## config.mk

```make
export PLATFORM = asap7
export DESIGN_NAME = imm_extend_pipe
export DESIGN_NICKNAME = d
export VERILOG_FILES = /design/src/rtl/imm_extend_pipe.sv
export SDC_FILE = /design/constraint.sdc
export NUM_CORES = 1
export LEC_CHECK = 0
export ABC_CLOCK_PERIOD_IN_PS = 460
export BUFFER_PORTS_ARGS = -buffer_cell BUFx2_ASAP7_75t_R
export CAP_MARGIN = 5
export CORE_AREA = 1 1 11.1 11.3
export CORNER = WC
export DETAILED_ROUTE_END_ITERATION = 8
export DIE_AREA = 0 0 12.1 12.3
export HOLD_SLACK_MARGIN = 10.0
export MAX_ROUTING_LAYER = M5
export PLACE_DENSITY = 0.77
export SLEW_MARGIN = 20
export SYNTH_ARGS = -nofsm -noshare
export SYNTH_HDL_FRONTEND = slang
export SYNTH_SLANG_ARGS = --single-unit
```

## constraint.sdc

```tcl
# times in ps, capacitances in fF
create_clock -name clock -period 460 [get_ports clock]
set_input_delay 92 -clock clock [delete_from_list [all_inputs] [get_ports clock]]
set_output_delay 92 -clock clock [all_outputs]
set_load 2 [all_outputs]
```

## src/rtl/imm_extend_pipe.sv

```systemverilog
// Pipelined immediate extender (zero / sign / upper / branch-offset) behind a
// valid/ready handshake with a registered output stage and a one-entry skid register.
module imm_extend_pipe #(
    parameter int unsigned IN_W      = 16,
    parameter int unsigned OUT_W     = 32,
    parameter int unsigned SHIFT_AMT = 16
) (
    input  logic             clock,
    input  logic             reset,
    input  logic             in_valid,
    output logic             in_ready,
    input  logic [IN_W-1:0]  entrada,
    input  logic [1:0]       modo,
    output logic             out_valid,
    input  logic             out_ready,
    output logic [OUT_W-1:0] saida,
    output logic [1:0]       nivel
);

    logic             r_or_valid;
    logic [OUT_W-1:0] r_or_data;
    logic             r_sk_valid;
    logic [OUT_W-1:0] r_sk_data;
    logic [1:0]       r_nivel;
    logic             r_in_ready;

    logic             w_or_valid_nxt;
    logic [OUT_W-1:0] w_or_data_nxt;
    logic             w_sk_valid_nxt;
    logic [OUT_W-1:0] w_sk_data_nxt;
    logic             w_acc;
    logic             w_pop;
    logic [OUT_W-1:0] w_zext;
    logic [OUT_W-1:0] w_sext;
    logic [OUT_W-1:0] w_ext;

    assign w_acc = in_valid & r_in_ready;
    assign w_pop = r_or_valid & out_ready;

    // Extension is done at acceptance so only final results are ever stored.
    always_comb begin
        w_zext = OUT_W'(entrada);
        w_sext = OUT_W'($signed(entrada));
        w_ext  = w_zext;
        case (modo)
            2'b00:   w_ext = w_zext;
            2'b01:   w_ext = w_sext;
            2'b10:   w_ext = w_zext << SHIFT_AMT;
            default: w_ext = w_sext << 2;
        endcase
    end

    always_comb begin
        w_or_valid_nxt = r_or_valid;
        w_or_data_nxt  = r_or_data;
        w_sk_valid_nxt = r_sk_valid;
        w_sk_data_nxt  = r_sk_data;
        if (!r_or_valid) begin
            if (w_acc) begin
                w_or_valid_nxt = 1'b1;
                w_or_data_nxt  = w_ext;
            end
        end else if (w_pop) begin
            if (r_sk_valid) begin
                w_or_data_nxt  = r_sk_data;
                w_sk_valid_nxt = 1'b0;
            end else if (w_acc) begin
                w_or_data_nxt  = w_ext;
            end else begin
                w_or_valid_nxt = 1'b0;
            end
        end else if (w_acc) begin
            w_sk_valid_nxt = 1'b1;
            w_sk_data_nxt  = w_ext;
        end
    end

    // Occupancy and ready are registered alongside the storage they describe.
    always_ff @(posedge clock or posedge reset) begin
        if (reset) begin
            r_or_valid <= 1'b0;
            r_or_data  <= '0;
            r_sk_valid <= 1'b0;
            r_sk_data  <= '0;
            r_nivel    <= 2'd0;
            r_in_ready <= 1'b1;
        end else begin
            r_or_valid <= w_or_valid_nxt;
            r_or_data  <= w_or_data_nxt;
            r_sk_valid <= w_sk_valid_nxt;
            r_sk_data  <= w_sk_data_nxt;
            r_nivel    <= 2'(w_or_valid_nxt) + 2'(w_sk_valid_nxt);
            r_in_ready <= ~w_sk_valid_nxt;
        end
    end

    assign out_valid = r_or_valid;
    assign saida     = r_or_data;
    assign nivel     = r_nivel;
    assign in_ready  = r_in_ready;

endmodule

```

# Word-level counts from Yosys, hierarchy flattened
# Index checks and enable logic that the tools add are counted.
# Widths: inputs -> output; s select.
# word_totals
reg_bits,69
input_bits,22
word_cells,28
# op_classes
add_sub_neg,1
n_eq_ne,3
n_mux,12
n_bitwise,4
reduce_logical,2
# op_table
op,count
$mux 32,4
$pmux 32 s3,1
$mux 1,7
$reduce_and 3->1,1
$add 1x1->2,1
$and 1x1->1,2
$eq 2x1->1 const B,1
$eq 2x2->1 const B,1
$logic_not 2->1,1
$ne 2x1->1 const B,1
$not 1->1,2

# Depth between registers and ports, before layout
# Gate-level depths: netlist (run 1).
# logic_depth
depth_word,6
mapped_depth,7
depth_no_buf,4

# Least setup slack after synthesis (run 1)
# No wires, ideal clock.
# synth_timing
path_kind,flip-flop to flip-flop
from,"reg r_or_valid, in the netlist out_valid"
to,reg r_sk_data[3]
setup_ps,34.2
t_arrival_ps,337.1
slack_ps,88.8
stages_incl_launch_ff,8
synth_period_minus_slack_ps,371.2
path_cell_list,DFFASRHQNx1 > BUFx6f > OR2x2 > OR3x1 > BUFx6f > BUFx12f > NAND2x1 > OA21x2
# synth_between
elab_chain_len,3
# synth_lines
item,line,text
start: declaration,20,logic r_or_valid;
start signal: assignment,88,r_or_valid <= w_or_valid_nxt;
$and 1x1->1,38,assign w_pop = r_or_valid & out_ready;
$not 1->1 (no source line),-,
$reduce_and 3->1 (no source line) (*),-,
end signal: assignment,91,r_sk_data <= w_sk_data_nxt;
end: declaration,23,logic [OUT_W-1:0] r_sk_data;
# Every way passes the cells marked *; elsewhere a longest branch is shown, timed or not.
# A chain may end at the register's enable or synchronous reset.

# Final worst setup path (run 1)
# layout_timing
from,"reg r_or_valid, in the netlist out_valid"
to,reg r_sk_data[23]
# Same word-level chain as after synthesis.

==> metrics.txt, run 1 <==
Post-DP HPWL 742 um; first-pass GRT wire length approximately 1700 um; RR Startpoint out_valid; CTS tree done; Compound-Gate Fraction of Synth Area 30.8%; Resized cells post-CTS 0; reg2reg end r_sk_data[23]; Worst Path Max Fanout 18; post-synth top area cell DFFASRHQNx1; # fillers ~540; Num CTS Buffers 9; Critical Path Max Stage Delay 96 ps; Slew HR 40.6%; Startpoint Class flip-flop; FP Rows 37; largest net degree at the start of global routing 39; Worst Path Arrival 488 ps; antenna cells 0; WL M2 406 um; Setup Skew 8.65 ps; Post-synth ARST share 100%; H-tree levels 3; element type at the critical path end flip-flop; RSZ-0062 raised after global routing no; outcome completed; Syn. warnings 1; Synth area leaders DFFASRHQNx1, OA211x2, AOI221x1; Die ar. ~150 um2; main flop type after synthesis DFFASRHQNx1; Fin Setup TNS 0 ps; WL final 1030 um; Post-Layout Cell Count 526; Buf/Inv on CP 1; clock sinks 69; Hold Crit Class input pin to async pin; Syn-to-layout area delta 19.6%; num ports 58; Adder-Cell Fraction of Synth Area 0%; # DRC 0; Synth Cell Area 51.2 um2; Die W 12.1 um; Worst-path clk slew 52 ps; register area roughly 26 um2; vias after detailed routing 3626; post-synthesis simple-gate area fraction 8.86%; slowest CP cell DFFASRHQNx1; Largest delay share family, worst path simple AND/OR/NAND/NOR gates; drt pass-1 iters 4; critical path class flip-flop to flip-flop; final hold vios 0; synth unique cells 30; Lkg Pwr 514 nW; DR WL M3 490 um; fin. max-slew vios 0; antenna-violating nets left 0; CP Cell Sequence BUFx2 > NOR2x2 > AND3x1 > OA211x2 > AOI21x1; worst-skew pair later-pin latency 98 ps; Crit path depth 5; main combinational cell family by area after synthesis compound AO/OA/AOI/OAI gates; vias in the first global route roughly 3300; Die Ht 12.3 um; Initial Utilization 51.0%; peak supply drop 3190 uV; root buffer cell BUFx2; Placed Cells 510; max-cap check violation count 0; CORE AREA 100 um2; ratio of total power to cell area slightly above 10000 nW/um2; sequential-to-total area share from yosys stat about half; XOR/XNOR Fraction of Synth Area 0%; Critical Path RT between 500 and 600 ps; port bufs 57; GRT Overall Usage around 11%; drt wl/cell roughly 2 um; Max Clk Rate between 2000 and 2500 MHz; post-DR vias/cell around 6.9; Max Used Layer M5; top cell type's share of synthesized area 51.1%; Worst R2R Path Depth 5; grt ovf 0; count of state elements after synthesis 69; Register-to-Register Setup Slack approximately 36 ps; most frequent cell after synthesis DFFASRHQNx1; multi-input logic area ~20 um2; synthesized area per cell 0.160 um2; hold buffers post-CTS 0; Final #Nets approximately 470; final setup violating endpoints 0; Post-synth top cells DFFASRHQNx1, INVx1, OA211x2; Tmin final around 420 ps; Post-CTS Setup Inserts 0; M4 WL 104 um; Placer Congestion 0.591; origin of the worst setup path out_valid; Longest Clk Path Bufs 2; Hold Worst Slack between 20 and 30 ps; Detailed Route Iter0 Violations 143; final worst path period share ~92%; worst-margin pin slew 190 ps; Post-Synthesis Cells 320; share of layout cells above drive strength 1 35.2%
==> layer usage <==
metal | vias up | global-route usage (%)
M1 | 1307 | -
M7 | - | -
M6 | 0 | -
M4 | 40 | 2.79
M5 | 0 | 2.18
M3 | 253 | 16.0
M2 | 2026 | 21.5
==> power by group <==
group,switching [mW],internal [mW]
Clock,0.0484,0.0401
Combinational,0.133,0.126
Sequential,0.0445,0.240
==> layout make-up <==
type                    count  share of cell area, %
clock buffers              14                   2.26
clock inverters             2                  0.262
inverters                  58                   4.22
multi-input cells         169                   33.2
flip-flops and latches     69                   42.7
well taps                  74                   3.52
tie cells                  69                   4.93
repair buffers             71                   8.88
==> flip-flops by register name, indices dropped and copies added, names as in the netlist <==
| signal | count |
|---|---|
| r_sk_data | 32 |
| saida | 32 |
| nivel | 2 |
| in_ready | 1 |
| out_valid | 1 |
| r_sk_valid | 1 |
==> cells by family (layout without fill, tap and decap cells) <==
group | after synthesis | after routing
AOI/OAI and AO/OA | 118 | 118
other | 1 | 69
and+or+nand+nor | 51 | 51
DFF | 69 | 69
buffers and inverters | 81 | 145
==> how the worst max path moves through the flow <==
stage	end
floorplan	r_sk_data[3]
finish	r_sk_data[23]
detailed placement	r_sk_data[0]
CTS	r_sk_data[0]
global placement	r_sk_data[23]
global route	r_sk_data[23]
==> cell usage in the layout, fill, tap and decap left out, drive strengths merged, types with 3 or more instances in the layout <==
cell type,instances
NAND2,17
OA21,16
AO21,3
AND2,4
AOI221,14
AO22,16
OAI22,3
BUF,85
OR2,5
OR3,5
INV,60
OAI21,4
AO221,13
AOI21,15
DFFASRHQN,69
OA211,29
NOR2,18
TIEHI,69
==> per-stage QoR <==
stage / utilization, % / cell area (um2) / power, mW / worst slack [ps]
floorplan: - / 54.2 / 0.489 / 88.8
global route: 61.0 / 61.2 / 0.658 / 22.0
finish: 61.0 / 61.2 / 0.632 / 36.4
detailed placement: 59.5 / 59.7 / 0.549 / 51.3
CTS: 61.0 / 61.2 / 0.635 / 42.0
global placement: 59.2 / 59.4 / 0.545 / 58.1
(Power assumes the default switching activity.)
==> inputs of run 2 (changes only) <==
==> constraint.sdc (replaced) <==
# times in ps, capacitances in fF
create_clock -name clock -period 460 [get_ports clock]
set_input_delay 92 -clock clock [delete_from_list [all_inputs] [get_ports clock]]
set_output_delay 92 -clock clock [all_outputs]
set_load 10 [all_outputs]
==> run 2 against run 1 <==
Compared with the run above:
- design area about the same
- sequential power about the same
- highest routed layer unchanged
- critical path type is now flip-flop to output pin
- clock-buffer cell count stayed put
- wire length did not move
- sequential cell count did not move
- largest cell class unchanged
==> metrics.txt, run 2 (synthesis results as in run 1) <==
final setup violating endpoints 0 (unchanged); Num CTS Buffers 9 (unchanged); Setup Skew 8.71 ps (+0.0573 ps); CP Cell Sequence BUFx2 > INVx1 > BUFx3; Lkg Pwr 514 nW (about the same); Die W 12.1 um (unchanged); ratio of total power to cell area 12100 nW/um2 (+17%); grt ovf 0 (unchanged); Longest Clk Path Bufs 2 (unchanged); final worst path period share 92.8% (+0.75 points); Reg power frac 38.4% (-6.7 points); outcome completed; Fin Setup TNS 0 ps (unchanged); net switching fraction of the power 45.0% (+9.3 points); Post-DP HPWL 742 um (unchanged); Slew HR 40.6% (about the same); port bufs 57 (unchanged); drt wl/cell 1.95 um (unchanged); pre-CTS setup slack 51.3 ps (unchanged); vias after detailed routing 3621 (-0.14%); proportion of power drawn by the clock network 11.9% (-2.1 points); critical path class flip-flop to output pin; antenna cells 0 (unchanged); Tmin final 427 ps (+3.47 ps); Pint 408 uW (+0.42%); Post-CTS Setup Inserts 0 (unchanged); post-DR vias/cell 6.88 (-0.14%); total power 742 uW (+17%); Die ar. 149 um2 (unchanged); largest net degree at the start of global routing 39 (unchanged); NetSw 334 uW (+48%); Gate power share 49.7% (+8.8 points); Initial Utilization 51.0% (unchanged); placed inst area 59.7 um2 (unchanged); Max Clk Rate 2340 MHz (-0.81%); element type at the critical path end output pin; clock sinks 69 (unchanged); CORE AREA 100 um2 (unchanged); Hold Worst Slack 27.4 ps (+0.143 ps); num ports 58 (unchanged); Worst Path Arrival 335 ps (-152 ps); root buffer cell BUFx2; most common cell after layout, fill and taps aside BUFx2; Buf/Inv on CP 3 (+2); Hold Crit Class input pin to async pin; peak supply drop 3900 uV (+22%); slowest CP cell DFFASRHQNx1; Largest delay share family, worst path buffers and inverters; Placer Congestion 0.591 (unchanged); # fillers 536 (-0.19%); Final Instance Area 61.2 um2 (about the same); worst-margin pin slew 190 ps (-0.00378 ps); antenna-violating nets left 0 (unchanged); share of layout cells above drive strength 1 35.2% (unchanged); most frequent cells in the layout BUFx2, DFFASRHQNx1, TIEHIx1, INVx1, OA211x2; Final #Nets 469 (unchanged); Syn-to-layout area delta 19.6% (about the same); Detailed Route Iter0 Violations 146 (+2.1%); GRT Overall Usage 11.2% (unchanged); Worst Path Max Fanout 7 (-11); FP Rows 37 (unchanged); Worst Slack Setup Final 33.0 ps (-3.47 ps); # DRC 0 (unchanged); drt pass-1 iters 4 (unchanged); CTS tree done; final hold vios 0 (unchanged); Die Ht 12.3 um (unchanged); Critical Path Max Stage Delay 102 ps (+6 ps); fin. max-slew vios 0 (unchanged); WL final 1030 um (unchanged); worst-skew pair later-pin latency 98 ps (about the same); vias in the first global route 3315 (unchanged); Critical Path RT 368 ps (-156 ps); max-cap check violation count 0 (unchanged); RSZ-0062 raised after global routing no; Worst-path clk slew 51 ps (about the same); Startpoint Class flip-flop; H-tree levels 3 (unchanged); first-pass GRT wire length 1660 um (unchanged)
==> run 2: cell count changes in the layout (fill, tap and decap cells not counted) <==
| cell | delta |
|---|---|
| BUFx2 | -1 |
| BUFx3 | +1 |
==> run 2: repair_timing <==
item | CTS | global route
hold buffers | 0 | 0
hold endpoints to repair | 0 | 0
setup endpoints to repair | 0 | 1
resized for setup | 0 | 1
==> run 2: path summary, 6_finish.rpt <==
check	from	end	slack, ps	depth (start not counted)
min in group clock	out_ready	in_ready	37	2
min	reset	saida[27]	27	2
max	out_valid	out_valid	33	3
max in group asynchronous	reset	saida[12]	296	3
max reg2reg	out_valid	r_sk_data[23]	36	5
min reg2reg	saida[1]	saida[1]	84	1
==> run 2: stage by stage <==
| stage | cells | util [%] |
|---|---|---|
| global route | 526 | 61.0 |
| finish | 526 | 61.0 |
| floorplan | 388 | - |
| detailed placement | 510 | 59.5 |
| CTS | 526 | 61.0 |
| global placement | 508 | 59.2 |
==> run 2: worst reg2reg max path, stage by stage, from the launching register on <==
cell and delay, ps:
DFFASRHQNx1 96, BUFx2 50, NOR2x2 36, AND3x1 86
OA211x2 99, AOI21x1 23
==> run 2: power by group through the flow <==
stage	registers, mW	clock network (mW)	logic, mW
after floorplan	0.285	0	0.312
after global placement	0.289	0	0.365
after detailed placement	0.290	0	0.369
after CTS	0.285	0.0889	0.370
after global routing	0.290	0.0936	0.384
final	0.285	0.0885	0.369
==> run 2: final cells by class <==
cell class / instances / area (um2) / area share [%]
clock buffer: 14 / 1.39 / 2.26
clock inverter: 2 / 0.160 / 0.262
inverter: 58 / 2.58 / 4.21
multi-input combinational: 169 / 20.3 / 33.2
sequential: 69 / 26.2 / 42.7
tap: 74 / 2.16 / 3.52
tie: 69 / 3.02 / 4.93
timing repair buffer: 71 / 5.45 / 8.90
==> run 2: per-layer routing <==
metal	wire length (um)	share of wire, %	vias up	global-route usage, %
M1	-	-	1307	-
M2	405	40	2026	21.5
M3	491	48	250	16.0
M4	104	10	38	2.79
M5	23	2.2	0	2.18
M6	0	0	0	-
M7	0	0	-	-
==> inputs of run 3 (changes only) <==
--- a/config.mk
+++ b/config.mk
@@ -8,13 +8,13 @@
 export ABC_CLOCK_PERIOD_IN_PS = 460
 export BUFFER_PORTS_ARGS = -buffer_cell BUFx2_ASAP7_75t_R
 export CAP_MARGIN = 5
-export CORE_AREA = 1 1 11.1 11.3
+export CORE_AREA = 1 1 13.4 13.6
 export CORNER = WC
 export DETAILED_ROUTE_END_ITERATION = 8
-export DIE_AREA = 0 0 12.1 12.3
+export DIE_AREA = 0 0 14.4 14.6
 export HOLD_SLACK_MARGIN = 10.0
 export MAX_ROUTING_LAYER = M5
-export PLACE_DENSITY = 0.77
+export PLACE_DENSITY = 0.56
 export SLEW_MARGIN = 20
 export SYNTH_ARGS = -nofsm -noshare
 export SYNTH_HDL_FRONTEND = slang
==> run 3 against run 2 <==
Compared with the run above:
- core utilization shrank 21 points
- clock power grew 22%
- largest power group unchanged
- highest routed layer unchanged
- critical endpoint unchanged
- critical path depth stayed put
- largest cell class unchanged
- sequential cell count stayed put
- register-to-register slack got worse by 10 ps
==> metrics.txt, run 3 (synthesis results as in run 1) <==
element type at the critical path end output pin; Hold Worst Slack 27.9 ps (+0.446 ps); port bufs 57 (unchanged); CORE AREA 154 um2 (+53%); CTS tree done; ratio of total power to cell area 12300 nW/um2 (+1.2%); Detailed Route Iter0 Violations 143 (-2.1%); Critical Path RT 368 ps (about the same); Syn-to-layout area delta 21.5%; antenna-violating nets left 0 (unchanged); net switching fraction of the power 43.7% (-1.3 points); Post-CTS Setup Inserts 0 (unchanged); vias after detailed routing 3654 (+0.91%); Longest Clk Path Bufs 2 (unchanged); Placed Cells 527 (+3.3%); final worst path period share 96.7% (+3.9 points); Setup Skew 6.02 ps (-2.69 ps); Worst Path Max Fanout 5 (-2); Startpoint Class flip-flop; Hold Crit Class input pin to async pin; Max Clk Rate 2250 MHz (-4.0%); final hold vios 0 (unchanged); num ports 58 (unchanged); Worst Path Arrival 353 ps (+18 ps); peak supply drop 2540 uV (-35%); most frequent cells in the layout DFFASRHQNx1, TIEHIx1, BUFx2, INVx1, OA211x2; post-DR vias/cell 6.73 (-2.2%); Die Ht 14.6 um (+19%); final setup violating endpoints 0 (unchanged); grt ovf 0 (unchanged); outcome completed; H-tree levels 3 (unchanged); # DRC 0 (unchanged); Placer Congestion 0.581 (-1.6%); Lkg Pwr 529 nW (+3.0%); first-pass GRT wire length 1760 um (+6.3%); Worst-path clk slew 33 ps (-18 ps); worst-margin pin slew 190 ps (-0.347 ps); Tmin final 445 ps (+17.8 ps); proportion of power drawn by the clock network 14.2% (+2.3 points); FP Rows 46 (+24%); Final #Nets 468 (-0.21%); clock sinks 69 (unchanged); fin. max-slew vios 0 (unchanged); share of layout cells above drive strength 1 35.0% (-0.14 points); largest net degree at the start of global routing 30 (-23%); WL final 1120 um (+9.3%); Num CTS Buffers 9 (unchanged); hold buffers post-CTS 0 (unchanged); Pint 429 uW (+5.2%); # fillers 763 (+42%); drt wl/cell 2.06 um (+5.8%); Die ar. 210 um2 (+41%); worst-skew pair later-pin latency 91 ps (-7 ps); root buffer cell BUFx4; antenna cells 0 (unchanged); Die W 14.4 um (+19%); Slew HR 40.7% (+0.11 points); max-cap check violation count 0 (unchanged); critical path class flip-flop to output pin; Post-Layout Cell Count 543 (+3.2%); GRT Overall Usage 8.68% (-2.6 points); Fin Setup TNS 0 ps (unchanged); Gate power share 48.2% (-1.5 points); drt pass-1 iters 3 (-1); Worst Slack Setup Final 15.2 ps (-17.8 ps); pre-CTS setup slack 28.6 ps (-22.6 ps); Reg power frac 37.6% (-0.8 points); Post-DP HPWL 794 um (+7.0%); RSZ-0062 raised after global routing no; NetSw 333 uW (-0.12%); Resized cells post-CTS 0 (unchanged); vias in the first global route 3295 (-0.60%); Initial Utilization 33.3% (-18 points)
run 3: through the flow:
step	utilization (%)	cell area, um2	total power [mW]
floorplan	-	54.2	0.598
global placement	39.2	60.2	0.659
detailed placement	39.2	60.2	0.661
CTS	40.5	62.2	0.769
global route	40.5	62.2	0.791
finish	40.5	62.2	0.763
run 3: path summary, 6_finish.rpt:
check / from / end / slack (ps) / cells after the start
min: reset / saida[28] / 28 / 2
max reg2reg: out_valid / r_sk_data[27] / 26 / 5
min in group clock: out_ready / in_ready / 46 / 2
max in group asynchronous: reset / r_sk_data[18] / 287 / 3
min reg2reg: r_sk_data[1] / r_sk_data[1] / 84 / 1
max: out_valid / out_valid / 15 / 3
run 3: area by class of cell:
type                       count  area (um2)  share of cell area (%)
sequential                    69        26.2                    42.1
inverter                      58        2.58                    4.15
tap                           92        2.68                    4.31
timing repair buffer          70        5.47                    8.79
clock buffer                  15        1.88                    3.02
tie                           69        3.02                    4.85
multi-input combinational    169        20.3                    32.7
clock inverter                 1      0.0875                   0.141
run 3: worst max-delay path, stage by stage (launching register included):
cell and delay [ps]:
DFFASRHQNx1 114, BUFx2 54, INVx1 28, BUFx2 65
run 3: power groups by stage:
stage | Sequential (mW) | Clock [mW] | Combinational [mW]
floorplan | 0.285 | 0 | 0.312
global placement | 0.291 | 0 | 0.369
detailed placement | 0.291 | 0 | 0.371
CTS | 0.287 | 0.110 | 0.372
global route | 0.291 | 0.115 | 0.385
finish | 0.287 | 0.108 | 0.368
run 3: routing by layer:
metal	wire length (um)	up-vias	share of wire (%)	global-route usage (%)
M1	-	1305	-	-
M2	478	2146	43	16.2
M7	0	-	0	-
M5	40	0	3.6	2.67
M3	527	168	47	12.1
M4	73	35	6.5	1.76
M6	0	0	0	-
